[config.mk]
export PLATFORM = ihp-sg13g2
export DESIGN_NAME = aes_round_sequencer
export DESIGN_NICKNAME = d
export VERILOG_FILES = /design/src/rtl/aes_round_sequencer.sv
export SDC_FILE = /design/constraint.sdc
export NUM_CORES = 1
export LEC_CHECK = 0
export BUFFER_PORTS_ARGS = -buffer_cell sg13g2_buf_2
export CORE_ASPECT_RATIO = 0.7
export CORE_MARGIN = 20
export CORE_UTILIZATION = 30
export DETAILED_ROUTE_END_ITERATION = 12
export PLACE_DENSITY = 0.67
export SETUP_SLACK_MARGIN = 0.05
export SYNTH_ARGS = -nofsm -noshare
export SYNTH_HDL_FRONTEND = slang
export SYNTH_SLANG_ARGS = --single-unit
[constraint.sdc]
create_clock -name clock -period 6.8 [get_ports clock]
set_input_delay 0.68 -clock clock [delete_from_list [all_inputs] [get_ports clock]]
set_output_delay 0.68 -clock clock [all_outputs]
set_load 0.03 [all_outputs]
[src/rtl/aes_round_sequencer.sv]
// aes_round_sequencer: iterative AES controller sequencing a shared single-round datapath over one 128-bit block
// Ports: in_valid/in_ready/in_data/in_decrypt accept a block; out_valid/out_ready/out_data return it;
// key_index/round_key address the external key store; dp_state/dp_decrypt/dp_final/dp_result drive
// the round datapath; busy and round_count report progress.
module aes_round_sequencer #(
  parameter int NUM_ROUNDS = 10
) (
  input  logic         clock,
  input  logic         reset,
  input  logic         in_valid,
  output logic         in_ready,
  input  logic [127:0] in_data,
  input  logic         in_decrypt,
  output logic         out_valid,
  input  logic         out_ready,
  output logic [127:0] out_data,
  output logic [3:0]   key_index,
  input  logic [127:0] round_key,
  output logic [127:0] dp_state,
  output logic         dp_decrypt,
  output logic         dp_final,
  input  logic [127:0] dp_result,
  output logic         busy,
  output logic [3:0]   round_count
);
  if (NUM_ROUNDS != 10 && NUM_ROUNDS != 12 && NUM_ROUNDS != 14) begin : g_bad_rounds
    $error("aes_round_sequencer: NUM_ROUNDS must be 10, 12 or 14");
  end
  localparam logic [3:0] NR = 4'(NUM_ROUNDS);
  typedef enum logic [1:0] {IDLE, ROUND, DONE} fsm_t;
  fsm_t fsm, fsm_next;
  logic [127:0] state_reg, state_next;
  logic dir_reg, dir_next;
  logic [3:0] round_reg, round_next;
  logic in_round, last;
  assign in_round = fsm == ROUND;
  assign last = round_reg == NR;
  assign in_ready = fsm == IDLE;
  assign busy = fsm != IDLE;
  assign out_valid = fsm == DONE;
  assign out_data = out_valid ? state_reg : '0;
  assign dp_state = in_round ? state_reg : '0;
  assign dp_decrypt = in_round & dir_reg;
  assign dp_final = in_round & last;
  assign round_count = in_round ? round_reg : 4'd0;
  // In IDLE the index follows in_decrypt so the whitening key is present at acceptance;
  // decryption walks the schedule from Nr down to 0.
  assign key_index = in_ready ? (in_decrypt ? NR : 4'd0)
                   : in_round ? (dir_reg ? NR - round_reg : round_reg) : 4'd0;
  always_comb begin
    fsm_next = fsm;
    state_next = state_reg;
    dir_next = dir_reg;
    round_next = round_reg;
    case (fsm)
      IDLE: if (in_valid) begin
        fsm_next = ROUND;
        state_next = in_data ^ round_key;
        dir_next = in_decrypt;
        round_next = 4'd1;
      end
      ROUND: begin
        state_next = dp_result;
        fsm_next = last ? DONE : ROUND;
        round_next = last ? round_reg : round_reg + 4'd1;
      end
      DONE: if (out_ready) begin
        fsm_next = IDLE;
        round_next = 4'd0;
      end
      default: fsm_next = IDLE;
    endcase
  end
  always_ff @(posedge clock or posedge reset) begin
    if (reset) begin
      fsm <= IDLE;
      state_reg <= '0;
      dir_reg <= 1'b0;
      round_reg <= 4'd0;
    end else begin
      fsm <= fsm_next;
      state_reg <= state_next;
      dir_reg <= dir_next;
      round_reg <= round_next;
    end
  end
endmodule
-- Word level (Yosys, flattened, before mapping)
Cells that the tools add are included.
- input port bits: 389
- register bits: 135
- word-level logic and storage cells: 40
- output and inout port bits: 269
- reduce and logical (&&, ||, !) cells: 8
- add/sub/neg operators: 2
- multiplexer cells: 17
- equal/unequal tests: 6
- bitwise gates (word level): 3
- operator list (cell ; count):
    2-to-1 mux 128 bit ; 3
    one-hot mux 128 bit (2 select lines) ; 1
    bitwise XOR 128 bit ; 1
    2-to-1 mux 4 bit ; 8
    one-hot mux 4 bit (3 select lines) ; 1
    2-to-1 mux 2 bit ; 3
    one-hot mux 2 bit (3 select lines) ; 1
    AND reduction 2 bit ; 3
    adder 4 x 1 -> 4 bit (second input constant) ; 1
    equality test 4 bit (second input constant) ; 1
    inequality test 2 bit (second input constant) ; 2
    AND reduction 4 bit ; 1
    nonzero test 2 bit ; 2
    subtractor 4 bit (first input constant) ; 1
    nonzero test 3 bit ; 1
    AND 1 bit ; 2
    equality test 2 x 1 -> 1 bit (second input constant) ; 1
    equality test 2 bit (second input constant) ; 1
    logical NOT 2 bit ; 1
    inequality test 2 x 1 -> 1 bit (second input constant) ; 1

-- Depth between registers and ports, before layout
Gate-level depths: netlist (run 1).
- depth after elaboration: 4
- depth in mapped cells: 8
- mapped depth without buffers: 4

-- Worst setup path before layout (run 1)
Ideal clock, no wire load.
- path kind: input to output
- start: in in_decrypt
- end: out key_index[3]
- required time: 6.120 ns
- arrival: 1.081 ns
- path buffers: 0
- stages: 2
- path slack: 5.039 ns
- cells stage by stage: o21ai_1 nor3_1
- word-level cells in the longest chain between the ends: 2
- ends and longest elaborated chain (what ; RTL line ; RTL):
    start: declaration ; 13 ; input logic in_decrypt,
    2-to-1 mux 4 bit (2 in a row) ; 48 ; assign key_index = in_ready ? (in_decrypt ? NR : 4'd0)
    end: declaration ; 17 ; output logic [3:0] key_index,
No other way between the ends.

-- Worst setup path after layout (run 1)
- start: reg fsm[1]
- end: out out_data[95]
- word-level cells in the longest chain between the ends: 2
- ends and longest elaborated chain (what ; RTL line ; RTL):
    start: declaration ; 31 ; fsm_t fsm, fsm_next;
    start signal: assignment ; 81 ; fsm <= fsm_next;
    equality test 2 bit ; 40 ; assign out_valid = fsm == DONE;
    2-to-1 mux 128 bit ; 41 ; assign out_data = out_valid ? state_reg : '0;
    end: declaration ; 16 ; output logic [127:0] out_data,
No other way between the ends.

==> results of run 1 <==
worst max-delay path: stages (launching register included):
cell	delay, ps
dfrbpq_1	210
buf_1	220
inv_8	50
nor2_1	230
buf_1	210
buf_1	140
buf_1	140
buf_1	190
buf_1	190
and2_1	130
buf_2	120
power by group:
| group | total [mW] | switching [mW] | internal [mW] |
|---|---|---|---|
| sequential | 1.66 | 0.144 | 1.52 |
| combinational | 1.96 | 1.29 | 0.679 |
| clock | 1.40 | 0.351 | 1.04 |
layout by cell type (no fill, tap or decap), types with 40 or more instances in the layout:
| master | synthesis | final |
|---|---|---|
| nor3_2 | 40 | 40 |
| a22oi_1 | 61 | 61 |
| nor3_1 | 157 | 157 |
| nand3_1 | 62 | 62 |
| buf_2 | 34 | 657 |
| and2_1 | 123 | 123 |
| inv_1 | 74 | 81 |
| buf_1 | 34 | 176 |
| a221oi_1 | 69 | 69 |
| buf_16 | 3 | 49 |
| nand3b_1 | 60 | 60 |
| xnor2_1 | 129 | 129 |
| nor2_1 | 73 | 73 |
| dfrbpq_1 | 135 | 135 |
final cells by class:
cell class | instances | area, sq um | area share (%)
clock buffers | 49 | 2220 | 8.71
flip-flops and latches | 135 | 6610 | 25.9
multi-input cells | 811 | 8980 | 35.2
repair buffers | 833 | 7240 | 28.3
clock inverters | 7 | 38.1 | 0.149
inverters | 77 | 439 | 1.72
Yosys cell counts, types with 2 or more instances:
master    instances  area (sq um)
buf_4            20           290
mux2_1            3          54.4
nand2b_2          2          29.0
buf_16            3           136
nand3_1          62           562
and2_1          123          1120
a22oi_1          61           662
buf_2            34           308
a21oi_1           6          54.4
nand2_1           4          29.0
nor2_1           73           530
xnor2_1         129          1870
inv_1            74           403
nor3_1          157          1420
nand4_1           2          21.8
buf_1            34           247
nand3b_1         60           762
dfrbpq_1        135          6610
nor3_2           40           653
a221oi_1         69          1000
nand2b_1          2          18.1
o21ai_1           5          45.4
nor2b_1           5          45.4
buf_8            25           590
worst max-delay path by stage:
stage          depth (start not counted)                         end
2_1_floorplan                          1         dir_reg$_DFFE_PP0P_
3_3_place_gp                           9  state_reg[107]$_DFFE_PP0P_
3_5_place_dp                          10                out_data[95]
4_1_cts                               10                out_data[95]
5_1_grt                               10                out_data[98]
6_report                              10                out_data[95]
metrics by stage:
step           power (mW)  instances
6_report             5.02       1912
4_1_cts              5.04       1912
2_1_floorplan        2.95       1139
3_5_place_dp         3.62       1856
5_1_grt              5.25       1912
3_3_place_gp         3.60       1856
kinds of logic after synthesis:
| kind of cell | Yosys count | synth area share (%) |
|---|---|---|
| simple gates | 536 | 29.9 |
| buf+inv | 193 | 11.4 |
| compound gates | 142 | 10.1 |
| flops | 135 | 37.6 |
| xor+xnor | 130 | 10.7 |
| mux | 3 | 0.309 |
metal layers:
metal / GRT usage, % / up-vias
Metal1: - / 5596
Metal2: 22.9 / 5164
Metal3: 16.4 / 185
Metal4: 0.0376 / 2
Metal5: 0 / -
==> impl_metrics.toml, run 1 <==
[run_status]
status = "finished with violations"
violations = "fanout limit"

[run]
drv_cap = 0

[min_path]
hp-class = "reg -> reg"
worst_hold_startpoint = "state_reg[30]$_DFFE_PP0P_"
min_to = "state_reg[30]$_DFFE_PP0P_"
whs_path_depth = 2

[clocking]
holdBufCountCts = 0
cts.sinks = 135
cts_buffer_depth = 3
htreeDepth = 5
cts_root_buf = "buf_16"
cts_setup_buffers = 0
insertion_delay_ps = 290
clk_pin_slew_worst_paths_ps = 20
numCtsBuffers = 49
cts_tree = "built"
cts_resized = 0

[synthesis]
synthesis.nets = 1528
synth_area_sq_mm = 0.0176
ys.flop_type = "dfrbpq_1"
syn_inst = 1139
avgSynthCellArea_sq_um = 15.5
ys_types = 35
yosysWarnings = 1
ys_seq_elements = 135
ys_seq_area_share_pct = 37.6

[sta]
hold_viol_final = 0
tightest_slew_ps = 303
slew-limit-headroom_pct = 87.9
maxSlewViolCount = 0
setup_tns_ps = 0
fin_ws_ps = 4000
setup_viol = 0
fin_crit_ps = 2800
rsz0062_at_grt = "false"
fin_crit_sh_pct = 41.2
drv_fanout = 1
finalClockSkew_ps = 3.64
fmaxAchievable_ghz = 0.357
worst_hold_slack_ps = 328

[worst_setup_path]
end_kind = "output pin"
crit_fanout = 8
required_ps = 6120
cp-start-kind = "register"
crit_arrival_ps = 2120
r2r_start = "fsm[1]$_DFFE_PP0P_"
r2r_setup_slack_ps = 4550
worstSetupPathType = "reg -> out"
reg2regPathDepth = 11
r2r_end = "state_reg[18]$_DFFE_PP0P_"
crit_start = "fsm[1]$_DFFE_PP0P_"

[global_route]
grt_pass1_wl_mm = 88.2
grt_overflow = 0
grt_max_degree = 17
antenna_found_initial = 0
grt_pass1_vias = 11500
grt_usage_pct = 9.65

[routing]
metal3_wirelength_mm = 28.4
routed_via_density = 5.73
vias = 10900
firstDrtPassIters = 5
wl_per_cell_microns = 32.4
drc = 0
wl_mm = 61.9
top_layer = "Metal5"
drtIter0Drc = 644
antenna_left = 0
wl_metal4_microns = 916
metal2_length_mm = 32.6

[die]
num_io_pins = 658
dieArea_sq_mm = 0.0800
tapCellCount = 0
core-area_sq_mm = 0.0568
chipHeight_microns = 243
num_rows = 52
die_w_microns = 330
initial_core_util_pct = 31.0

[finish]
area_growth_pct = 45.0
drive_above_1_share_pct = 39.4
fin_util_pct = 45.0
filler_cell_count = 3472
final_area_sq_mm = 0.0255
largest_reg_flops = 128
nets = 2296
antenna_cells = 0

[place]
numPortBuffers = 657
dp_hpwl_mm = 53.6
dpl-instance-area_sq_mm = 0.0233
pre_cts_ws_ps = 4300
gp_congestion = 0.639

[pwr]
ir_drop_mv = 2.66
power_leakage_nw = 2140
p_per_area_mw_per_mm2 = 197
Power figures use the tool's default switching activity.
==> run 2, diff against run 1 <==
- clock period: 6.8 -> 2.6 ns (I/O delays scaled with it)
==> impl_metrics.toml, run 2 (synthesis results as in run 1) <==
[clocking]
holdBufCountCts = 0
cts_buffer_depth = 3
clk_pin_slew_worst_paths_ps = 20
numCtsBuffers = 49
cts.sinks = 135
cts_root_buf = "buf_16"
cts_tree = "built"
insertion_delay_ps = 290
cts_setup_buffers = 0
cts_resized = 0
htreeDepth = 5

[global_route]
grt_pass1_vias = 11400
grt_pass1_wl_mm = 90.7
grt_max_degree = 17
grt_overflow = 0
grt_usage_pct = 9.98
antenna_found_initial = 0

[worst_setup_path]
slowest_stage = "nor2_1"
cp-start-kind = "register"
crit_arrival_ps = 1740
worstSetupPathType = "reg -> out"
crit_fanout = 8
reg2regPathDepth = 9
required_ps = 2340
crit_chain = "buf_1 > nor2_1 > buf_1 > buf_1 > and2_1 > buf_2"
slowest_delay_ps = 370
end_kind = "output pin"
crit_top_cell = "buf_1"
r2r_end = "state_reg[121]$_DFFE_PP0P_"
r2r_start = "fsm[0]$_DFFE_PP0P_"
r2r_setup_slack_ps = 700

[routing]
antenna_left = 0
drc = 0
vias = 11000
wl_metal4_mm = 1.30
wl_mm = 64.2
metal3_wirelength_mm = 28.4
wl_per_cell_microns = 33.5
metal2_length_mm = 34.4
firstDrtPassIters = 5
drtIter0Drc = 707
routed_via_density = 5.74

[die]
dieArea_sq_mm = 0.0800
die_w_microns = 330
core-area_sq_mm = 0.0568
initial_core_util_pct = 31.0
tapCellCount = 0
num_rows = 52
chipHeight_microns = 243
num_io_pins = 658

[finish]
antenna_cells = 0
area_growth_pct = 45.4
filler_cell_count = 3483
nets = 2303
final_cell_mix = "buf_2 (664), buf_1 (175), nor3_1 (157)"
largest_reg_flops = 128
multi_input_area_sq_mm = 0.00898
mostFrequentLayoutCell = "buf_2"
area.sequential_sq_mm = 0.00661
drive_above_1_share_pct = 39.8

[sta]
setup_viol = 0
fmaxAchievable_ghz = 0.499
slew-limit-headroom_pct = 84.1
setup_tns_ps = 0
tightest_slew_ps = 399
hold_viol_final = 0
drv_fanout = 1
fin_ws_ps = 597
rsz0062_at_grt = "false"
maxSlewViolCount = 0
fin_crit_ps = 2000
worst_hold_slack_ps = 168
finalClockSkew_ps = 6.72
fin_crit_sh_pct = 77.0

[place]
numPortBuffers = 657
dp_hpwl_mm = 55.2
gp_congestion = 0.632
pre_cts_ws_ps = 754

[run_status]
status = "finished with violations"
violations = "fanout limit"

[min_path]
whs_path_depth = 3
min_to = "state_reg[74]$_DFFE_PP0P_"
worst_hold_startpoint = "dp_result[74]"
hp-class = "in -> reg"

[pwr]
ir_drop_mv = 6.67
p_per_area_mw_per_mm2 = 516
power_leakage_nw = 2130
total_power_mw = 13.2

[run]
drv_cap = 0
run 2: cell count changes in the layout (fill, tap and decap cells not counted), sizes merged:
cell and delta:
buf +7
run 2: critical path: cells and delay by family (launching register included):
kind          cells  cell delay [ps]
flops             1              170
simple gates      2              490
buf+inv           4              790
run 2: worst max path at each step:
stage                  startpoint                          to
6_report       fsm[0]$_DFFE_PP0P_                out_data[14]
5_1_grt        fsm[0]$_DFFE_PP0P_                out_data[12]
4_1_cts        fsm[0]$_DFFE_PP0P_                out_data[12]
3_5_place_dp   fsm[0]$_DFFE_PP0P_  state_reg[121]$_DFFE_PP0P_
3_3_place_gp   fsm[0]$_DFFE_PP0P_  state_reg[119]$_DFFE_PP0P_
2_1_floorplan               reset         dir_reg$_DFFE_PP0P_
run 2: layout make-up:
type                    instances  area share (%)
clock buffers                  49            8.68
clock inverters                 7           0.149
inverters                      77            1.72
multi-input cells             811            35.1
flip-flops and latches        135            25.8
repair buffers                840            28.5
run 2: through the flow:
stage	std cells	utilization [%]	cell area, sq um
2_1_floorplan	1139	-	17600
3_3_place_gp	1863	41.1	23300
3_5_place_dp	1863	41.1	23300
4_1_cts	1919	45.1	25600
5_1_grt	1919	45.1	25600
6_report	1919	45.1	25600
run 2: where the power goes:
| part | switching [mW] | internal (mW) |
|---|---|---|
| Clock | 0.937 | 2.73 |
| Sequential | 0.374 | 3.97 |
| Combinational | 3.41 | 1.79 |
run 2: per-layer routing:
layer   up-vias  track usage (%)  share of wire (%)
Metal5        -                0              0.086
Metal4        7           0.0860                2.0
Metal1     5614                -                  -
Metal3      217             16.4                 44
Metal2     5178             24.2                 54
==> run 3, diff against run 2 <==
- ABC_AREA: unset -> 1
- PLACE_DENSITY: 0.67 -> 0.7
- clock period: 2.6 -> 1.7 ns (I/O delays scaled with it)
==> impl_metrics.toml, run 3 <==
[run_status]
status = "finished with violations"
violations = "fanout limit"

[routing]
firstDrtPassIters = 5
vias = 11100
wl_per_cell_microns = 29.3
wl_mm = 62.0
routed_via_density = 5.23
drc = 0
antenna_left = 0
drtIter0Drc = 652

[sta]
fin_crit_sh_pct = 87.7
rsz0062_at_grt = "false"
fmaxAchievable_ghz = 0.671
setup_tns_ps = 0
fin_crit_ps = 1490
slew-limit-headroom_pct = 90.4
tightest_slew_ps = 242
setup_viol = 0
maxSlewViolCount = 0
finalClockSkew_ps = 9.72
worst_hold_slack_ps = 106
hold_viol_final = 0
drv_fanout = 1

[finish]
area_growth_pct = 50.7
largest_reg_flops = 128
antenna_cells = 0
filler_cell_count = 3396
final_cell_mix = "buf_2 (683), o21ai_1 (388), inv_1 (272)"
drive_above_1_share_pct = 35.7
nets = 2503
mostFrequentLayoutCell = "buf_2"

[worst_setup_path]
crit_fanout = 8
end_kind = "output pin"
cp-start-kind = "register"
crit_arrival_ps = 1320
required_ps = 1530
worstSetupPathType = "reg -> out"

[min_path]
hp-class = "in -> reg"

[place]
dp_hpwl_mm = 53.9
gp_congestion = 0.650
numPortBuffers = 657

[synthesis]
yosys.area.top_type = "dfrbpq_1"
synthesis.nets = 1704
avgSynthCellArea_sq_um = 12.9
yosysWarnings = 1
yosys.area.top_type_share_pct = 39.1
ys_top_cells_by_area = "dfrbpq_1 (39%), o21ai_1 (21%), nor2_1 (12%)"
synth_xor_area_share_pct = 11.1
ys_seq_area_share_pct = 39.1
synth_compound_area_share_pct = 21.1
ys.flop_type = "dfrbpq_1"
ys_seq_elements = 135
synthTopCellsByCount = "o21ai_1 (388), nor2_1 (272), inv_1 (266)"
syn_inst = 1315
ys_types = 20
synth_area_sq_mm = 0.0169
yosysMostFrequentCell = "o21ai_1"
synth_comb_area_leader = "compound AO/OA/AOI/OAI gates"
synthMuxAreaShare_pct = 0.107
yosys.area_share.simple_pct = 13.1

[clocking]
clk_pin_slew_worst_paths_ps = 20
cts_root_buf = "buf_16"
htreeDepth = 5
cts_buffer_depth = 3
insertion_delay_ps = 290
cts.sinks = 135
holdBufCountCts = 0
cts_tree = "built"
numCtsBuffers = 49

[die]
tapCellCount = 0
core-area_sq_mm = 0.0546
chipHeight_microns = 239
dieArea_sq_mm = 0.0772
num_io_pins = 658
initial_core_util_pct = 31.0
die_w_microns = 324
num_rows = 51

[global_route]
grt_pass1_wl_mm = 88.2
grt_usage_pct = 10.1
grt_max_degree = 17
grt_pass1_vias = 11400
grt_overflow = 0
antenna_found_initial = 0

[pwr]
power_leakage_nw = 2000
ir_drop_mv = 10.8
p_per_area_mw_per_mm2 = 797

[run]
drv_cap = 0
run 3: cell types whose count changed after synthesis, sizes merged, moves of 123 or more:
cell and delta:
and2 -123, inv +193, nor2 +200, nor3 -197, o21ai +383, xnor2 -128
xor2 +127
run 3: cells by family (layout without fill, tap and decap cells):
group                     count (synthesis)  in the layout
AOI/OAI and AO/OA                       392            392
xor gates and xnor gates                129            129
DFF                                     135            135
muxes                                     1              1
buffers and inverters                   357           1161
and+or+nand+nor                         301            301
run 3: routing by layer:
layer | vias to the layer above | wire length [microns] | GRT usage [%]
Metal3 | 270 | 29200 | 17.3
Metal1 | 5752 | - | -
Metal5 | - | 24 | 0
Metal2 | 5039 | 31200 | 23.4
Metal4 | 14 | 1590 | 0.0980
run 3: cell type report:
| class | count | area (sq um) | share of cell area [%] |
|---|---|---|---|
| clock inverter | 7 | 38.1 | 0.150 |
| timing repair buffer | 835 | 7460 | 29.3 |
| inverter | 270 | 1480 | 5.82 |
| clock buffer | 49 | 2220 | 8.72 |
| sequential | 135 | 6620 | 26.0 |
| multi-input combinational | 823 | 7670 | 30.1 |
run 3: final timing paths:
| kind | startpoint | cells past startpoint | slack, ps | end |
|---|---|---|---|---|
| max | fsm[0]$_DFFE_PP0P_ | 8 | 210 | dp_state[16] |
| min | in_decrypt | 2 | 110 | dir_reg$_DFFE_PP0P_ |
| max reg2reg | fsm[0]$_DFFE_PP0P_ | 9 | 310 | state_reg[84]$_DFFE_PP0P_ |
| min reg2reg | round_reg[3]$_DFFE_PP0P_ | 2 | 300 | round_reg[3]$_DFFE_PP0P_ |
| max in group asynchronous | reset | 5 | 980 | state_reg[107]$_DFFE_PP0P_ |
| min in group asynchronous | reset | 2 | 210 | state_reg[10]$_DFFE_PP0P_ |
run 3: worst max-delay path, stage by stage (launching register included):
cell and delay (ps):
dfrbpq_2 210, inv_2 40, nor2_2 90, inv_4 60
buf_1 120, buf_1 130, buf_1 160, nor2_1 90
buf_2 140
run 3: what timing repair did:
| action | 4_1_cts | 5_1_grt |
|---|---|---|
| setup buffers | 0 | 1 |
| pin swaps | 0 | 1 |
| setup endpoints to repair | 38 | 49 |
| resized for setup | 2 | 6 |
| cloned | 0 | 0 |
run 3: metrics by stage:
step | worst slack (ps) | utilization (%) | area, sq um | power, mW | std cells
6_report | 209 | 46.7 | 25500 | 20.3 | 2119
5_1_grt | 60.0 | 46.7 | 25500 | 21.3 | 2119
4_1_cts | 78.7 | 46.6 | 25500 | 20.4 | 2118
3_5_place_dp | 213 | 42.5 | 23200 | 14.7 | 2062
3_3_place_gp | 274 | 42.4 | 23200 | 14.6 | 2059
2_1_floorplan | 143 | - | 16900 | 11.7 | 1315
run 3: power breakdown:
group          internal, mW  switching (mW)
clock                  4.18            1.38
combinational          2.54            5.58
sequential             6.37           0.263
total                  13.1            7.22
